===== src/rtl/weight_mem_arbiter.sv =====
// -----------------------------------------------------------------------------
// weight_mem_arbiter
//
// Purpose:
//    Arbitrates three burst requesters onto a single weight RAM port. Each
//    granted burst moves NUM_UNKNOWNS consecutive words (one per unknown),
//    starting at the requester's base address and wrapping modulo 2^ADDR_W.
//    The ROM loader (requester 0) has fixed highest priority. The trainer
//    writeback (requester 1) and host readout (requester 2) share the
//    remaining bandwidth through a 1-bit round-robin pointer. Every burst is
//    followed by a one-cycle GAP turnaround, and then by at least one IDLE
//    cycle before the next grant.
//
// Ports:
//    clk        - system clock; all state updates on its rising edge
//    rst        - asynchronous, active-high reset
//    freeze     - when 1, no new grant is issued (a running burst still ends)
//    req[2:0]   - burst requests: bit0 ROM, bit1 trainer, bit2 host
//    we[2:0]    - per-requester write (1) / read (0) selection
//    base_addr  - per-requester burst base address, requester i in slice i
//    wdata      - per-requester write data, supplied per beat, slice i
//    mem_rdata  - RAM read data, valid one cycle after a read access
//    gnt[2:0]   - one-hot grant, held for the whole burst
//    beat_idx   - current beat number within the burst
//    burst_done - pulse on the last beat of a burst
//    mem_en     - RAM enable, high for every beat of a burst
//    mem_we     - RAM write strobe
//    mem_addr   - RAM address
//    mem_wdata  - RAM write data
//    rd_valid   - one-hot read-data qualifier, one cycle after each read beat
//    rd_data    - returned read word
// -----------------------------------------------------------------------------
module weight_mem_arbiter #(
   parameter int NUM_UNKNOWNS = 2,
   parameter int ADDR_W       = 4,
   parameter int DATA_W       = 32
) (
   input  logic                          clk,
   input  logic                          rst,
   input  logic                          freeze,
   input  logic [2:0]                    req,
   input  logic [2:0]                    we,
   input  logic [3*ADDR_W-1:0]           base_addr,
   input  logic [3*DATA_W-1:0]           wdata,
   input  logic [DATA_W-1:0]             mem_rdata,
   output logic [2:0]                    gnt,
   output logic [$clog2(NUM_UNKNOWNS):0] beat_idx,
   output logic                          burst_done,
   output logic                          mem_en,
   output logic                          mem_we,
   output logic [ADDR_W-1:0]             mem_addr,
   output logic [DATA_W-1:0]             mem_wdata,
   output logic [2:0]                    rd_valid,
   output logic [DATA_W-1:0]             rd_data
);

   localparam int BEAT_W = $clog2(NUM_UNKNOWNS) + 1;
   localparam logic [BEAT_W-1:0] LAST_BEAT = BEAT_W'(NUM_UNKNOWNS - 1);

   typedef enum logic [1:0] {
      IDLE  = 2'd0,
      BURST = 2'd1,
      GAP   = 2'd2
   } state_t;

   // --------------------------------------------------------------------------
   // State
   // --------------------------------------------------------------------------
   state_t              state_reg,    state_next;
   logic [2:0]          gnt_reg,      gnt_next;
   logic                we_reg,       we_next;
   logic [ADDR_W-1:0]   base_reg,     base_next;
   logic [BEAT_W-1:0]   beat_reg,     beat_next;
   logic                rr_ptr_reg,   rr_ptr_next;   // 0 favours trainer, 1 favours host
   logic [2:0]          rd_valid_reg, rd_valid_next;

   // Candidate grant, evaluated every cycle but only taken in IDLE.
   logic [2:0]          grant_sel;
   logic [ADDR_W-1:0]   base_sel;
   logic                we_sel;
   logic [DATA_W-1:0]   wdata_sel;

   logic                in_burst;
   logic                last_beat;

   // --------------------------------------------------------------------------
   // Priority / round-robin selection
   // --------------------------------------------------------------------------
   always_comb begin
      grant_sel = 3'b000;
      if (req[0]) begin
         grant_sel = 3'b001;
      end else if (req[1] && req[2]) begin
         grant_sel = rr_ptr_reg ? 3'b100 : 3'b010;
      end else if (req[1]) begin
         grant_sel = 3'b010;
      end else if (req[2]) begin
         grant_sel = 3'b100;
      end
   end

   // --------------------------------------------------------------------------
   // One-hot AND-OR muxes: base/we follow the candidate grant (latched at the
   // grant edge), write data follows the registered grant (live per beat).
   // --------------------------------------------------------------------------
   logic [ADDR_W-1:0] base_masked  [3];
   logic [DATA_W-1:0] wdata_masked [3];

   genvar gi;
   for (gi = 0; gi < 3; gi++) begin : g_req_mux
      assign base_masked[gi]  = grant_sel[gi] ? base_addr[gi*ADDR_W +: ADDR_W] : '0;
      assign wdata_masked[gi] = gnt_reg[gi]   ? wdata[gi*DATA_W +: DATA_W]     : '0;
   end

   assign base_sel  = base_masked[0]  | base_masked[1]  | base_masked[2];
   assign wdata_sel = wdata_masked[0] | wdata_masked[1] | wdata_masked[2];
   assign we_sel    = |(we & grant_sel);

   assign in_burst  = (state_reg == BURST);
   assign last_beat = (beat_reg == LAST_BEAT);

   // --------------------------------------------------------------------------
   // FSM: state register
   // --------------------------------------------------------------------------
   always_ff @(posedge clk or posedge rst) begin
      if (rst) begin
         state_reg    <= IDLE;
         gnt_reg      <= 3'b000;
         we_reg       <= 1'b0;
         base_reg     <= '0;
         beat_reg     <= '0;
         rr_ptr_reg   <= 1'b0;
         rd_valid_reg <= 3'b000;
      end else begin
         state_reg    <= state_next;
         gnt_reg      <= gnt_next;
         we_reg       <= we_next;
         base_reg     <= base_next;
         beat_reg     <= beat_next;
         rr_ptr_reg   <= rr_ptr_next;
         rd_valid_reg <= rd_valid_next;
      end
   end

   // --------------------------------------------------------------------------
   // FSM: next state
   // --------------------------------------------------------------------------
   always_comb begin
      state_next  = state_reg;
      gnt_next    = gnt_reg;
      we_next     = we_reg;
      base_next   = base_reg;
      beat_next   = beat_reg;
      rr_ptr_next = rr_ptr_reg;

      // A read beat this cycle means the RAM answers next cycle; the
      // qualifier is simply the grant delayed by one cycle.
      rd_valid_next = (in_burst && !we_reg) ? gnt_reg : 3'b000;

      case (state_reg)
         IDLE: begin
            if (!freeze && (req != 3'b000)) begin
               state_next = BURST;
               gnt_next   = grant_sel;
               we_next    = we_sel;
               base_next  = base_sel;
               beat_next  = '0;
               // Only trainer/host grants move the pointer; ROM grants leave it.
               if (!grant_sel[0]) begin
                  rr_ptr_next = ~rr_ptr_reg;
               end
            end
         end

         BURST: begin
            // Inputs are ignored here: a started burst always completes.
            if (last_beat) begin
               state_next = GAP;
               gnt_next   = 3'b000;
               beat_next  = '0;
            end else begin
               beat_next = beat_reg + 1'b1;
            end
         end

         GAP: begin
            state_next = IDLE;
         end

         default: begin
            state_next = IDLE;
            gnt_next   = 3'b000;
            beat_next  = '0;
         end
      endcase
   end

   // --------------------------------------------------------------------------
   // Outputs: everything beat-related is gated by BURST so IDLE and GAP
   // drive zeros.
   // --------------------------------------------------------------------------
   assign gnt        = gnt_reg;
   assign mem_en     = in_burst;
   assign mem_we     = in_burst & we_reg;
   assign beat_idx   = in_burst ? beat_reg : '0;
   assign burst_done = in_burst & last_beat;
   assign mem_addr   = in_burst ? (base_reg + ADDR_W'(beat_reg)) : '0;
   assign mem_wdata  = in_burst ? wdata_sel : '0;

   // rd_data passes the RAM output straight through in the response cycle,
   // so a reset (which clears rd_valid_reg) drops any in-flight word.
   assign rd_valid = rd_valid_reg;
   assign rd_data  = (rd_valid_reg != 3'b000) ? mem_rdata : '0;

endmodule


===== config.mk =====
export PLATFORM = asap7
export DESIGN_NAME = weight_mem_arbiter
export DESIGN_NICKNAME = d
export VERILOG_FILES = /design/src/rtl/weight_mem_arbiter.sv
export SDC_FILE = /design/constraint.sdc
export NUM_CORES = 1
export LEC_CHECK = 0
export BUFFER_PORTS_ARGS = -buffer_cell BUFx2_ASAP7_75t_R
export CORE_UTILIZATION = 37
export CORNER = WC
export DETAILED_ROUTE_END_ITERATION = 10
export PLACE_DENSITY = 0.85
export SLEW_MARGIN = 20
export SYNTH_ARGS = -nofsm -noshare
export SYNTH_HDL_FRONTEND = slang
export SYNTH_SLANG_ARGS = --single-unit
export TNS_END_PERCENT = 1

===== constraint.sdc =====
# times in ps, capacitances in fF
create_clock -name clk -period 460 [get_ports clk]
set_input_delay 69 -clock clk [delete_from_list [all_inputs] [get_ports clk]]
set_output_delay 69 -clock clk [all_outputs]
set_load 3 [all_outputs]

==> metrics.cfg <==
[timing]
hold_viol_final=0
final.setup_skew_ps=4.94
drv_slew=0
setup_viol=0
period_needed_ps=460
fin_crit_sh_pct=99.9
fmax_mhz=2180
relSlewSlack_pct=33.8
holdWs_ps=50.6
rsz0062_at_grt=true
worst_pin_slew_ps=212
finalSetupTns_ps=0

[synth]
syn_area_per_cell_sq_um=0.127
synth_area_leaders=AO222x2 25%, DFFASRHQNx1 23%, AND2x2 22%
synth_top_cell_area_share_pct=24.8
ys_seq_area_share_pct=23.2
synth_cell_types=27
synth_cells=206
synth_top_area_cell=AO222x2
ys.warnings.count=1
ys_ff_latch=16
syn_area_sq_um=26.1

[setup_path]
worstSetupPathType=register to output pin
reg2reg_from=state_reg[1]$_DFFE_PP0P_
endpoint_kind=output pin
critPathMaxFanout=3
arrival_ps=391
r2r_slack_ps=74
crit_start=beat_reg[0]$_DFFE_PP0P_
worstReg2RegEnd=base_reg[2]$_DFFE_PP0P_
required_ps=391
r2r_cells=5
critPathLaunchType=register

[pwr]
p_sw_mw=0.164
p_comb_share_pct=79.5
p_per_area_mw_per_mm2=8290
irDropWorstVdd_uv=2420
internal_power_mw=0.210
leakage_nw=654
p_sw_share_pct=43.7
clkPwrFrac_pct=5.6
p_seq_share_pct=14.9

[worst_hold_path]
hp-class=input port to asynchronous set/reset pin

[clocking]
numClockSinks=16
cts-root-buf=BUFx2
cts_tree=done
numCtsBuffers=3
h-tree-depth=1
clk_latency_ps=64
clockBufferDepth=2
path_clk_slew_ps=42

[grt]
grt_max_degree=33
grt_pass1_vias=3024
grt_pass1_wl_mm=1.68
gr-total-overflow=0
gr-usage-all-layers_pct=12.1

[die]
dieWidth_um=10.4
rows=30
die_area_sq_um=108
start_util_pct=38.5
die_h_um=10.4
io_pins=228
core_sq_um=67.8

[routing]
routed_wl_mm=1.13
num_vias=3337
first_iter_violations=146
viasPerCell=6.59
drcViolationCount=0
firstDrtPassIters=4
wl_per_cell_um=2.24
final_antenna_net_count=0

[cells_and_area]
antenna_cells=0
area_delta_synth_final_pct=73.0
layout.nets=597
drive_gt1_share_pct=82.5
final_common_cell=BUFx2
layout_common_cells=236 x BUFx2, 67 x AND2x2, 37 x AO222x2
largest_reg_flops=4
final_util_pct=66.6

[placed_design]
place_congestion=0.568
dpl.hpwl_um=963
io_buffers=227

[job]
drv_cap=0

[outcome]
outcome=finished clean

==> layout make-up <==
type | count | area [sq um]
well taps | 60 | 1.75
repair buffers | 241 | 17.9
inverters | 16 | 0.744
tie cells | 16 | 0.700
fillers | 380 | 22.6
flip-flops and latches | 16 | 6.07
multi-input cells | 153 | 17.6
clock buffers | 4 | 0.394
==> layer usage <==
| layer | global-route usage, % | up-vias | routed length [um] | part of all wire, % |
|---|---|---|---|---|
| M7 | 0 | - | 0 | 0 |
| M6 | 0 | 0 | 0 | 0 |
| M5 | 7.11 | 0 | 130 | 11 |
| M4 | 6.54 | 124 | 208 | 18 |
| M3 | 22.0 | 370 | 464 | 41 |
| M2 | 24.3 | 1611 | 328 | 29 |
| M1 | - | 1232 | - | - |
==> cell families after synthesis <==
group,share of synthesized area (%)
buffers and inverters,9.44
adders and majority gates,0.782
AOI/OAI and AO/OA,32.0
xor gates and xnor gates,1.23
other,0.168
and+or+nand+nor,33.2
DFF,23.2
==> worst max-delay path by stage <==
stage | end | slack (ps) | cells after the start
detailed placement | mem_addr[3] | 51 | 6
finish | mem_addr[3] | 0.5 | 6
CTS | mem_addr[3] | -6 | 6
global placement | mem_addr[3] | 53 | 6
floorplan | mem_wdata[12] | 70 | 6
global route | mem_addr[3] | -16 | 6
==> power by group through the flow <==
stage	Combinational [mW]	Sequential, mW	Clock, mW
2_1_floorplan	0.212	0.0567	0
6_report	0.298	0.0558	0.0208
4_1_cts	0.293	0.0557	0.0210
3_3_place_gp	0.282	0.0565	0
3_5_place_dp	0.284	0.0568	0
5_1_grt	0.308	0.0565	0.0222
==> what timing repair did <==
item	4_1_cts	5_1_grt
pin swaps	1	1
cloned	1	0
hold buffers	0	0
hold endpoints to repair	0	0
gates resized for setup	8	6
setup buffers	1	1
endpoints found under the setup margin	35	66
==> worst max-delay path, stage by stage, from the launching register on <==
cell         delay [ps]
DFFASRHQNx1          99
OR2x2                46
FAx1                 39
INVx1                37
OR3x1                49
AND3x1               25
BUFx3                31
==> cells in the mapped netlist <==
cell type / instances
BUFx2: 16
OA21x2: 8
DFFASRHQNx1: 16
INVx1: 15
AND3x1: 9
BUFx6f: 1
NAND2x1: 7
NOR2x1: 1
OR4x1: 1
NOR3x2: 1
TIEHIx1: 1
AO21x1: 6
FAx1: 1
AND4x2: 1
OA211x2: 2
NOR3x1: 1
OR2x2: 2
BUFx12f: 1
OR3x1: 3
BUFx3: 2
AOI211x1: 1
XOR2x2: 2
AND2x2: 67
AND4x1: 2
INVx2: 1
AO222x2: 37
OAI21x1: 1
==> metrics by stage <==
step | std cells | area [sq um] | total power [mW] | setup WS [ps]
2_1_floorplan | 221 | 26.8 | 0.268 | 70.4
6_report | 506 | 45.2 | 0.374 | 0.475
3_5_place_dp | 499 | 44.2 | 0.341 | 51.1
4_1_cts | 505 | 44.9 | 0.370 | -5.68
3_3_place_gp | 499 | 44.2 | 0.339 | 52.9
5_1_grt | 506 | 45.2 | 0.387 | -15.6
Note: power is estimated with default switching activity, not from simulation.
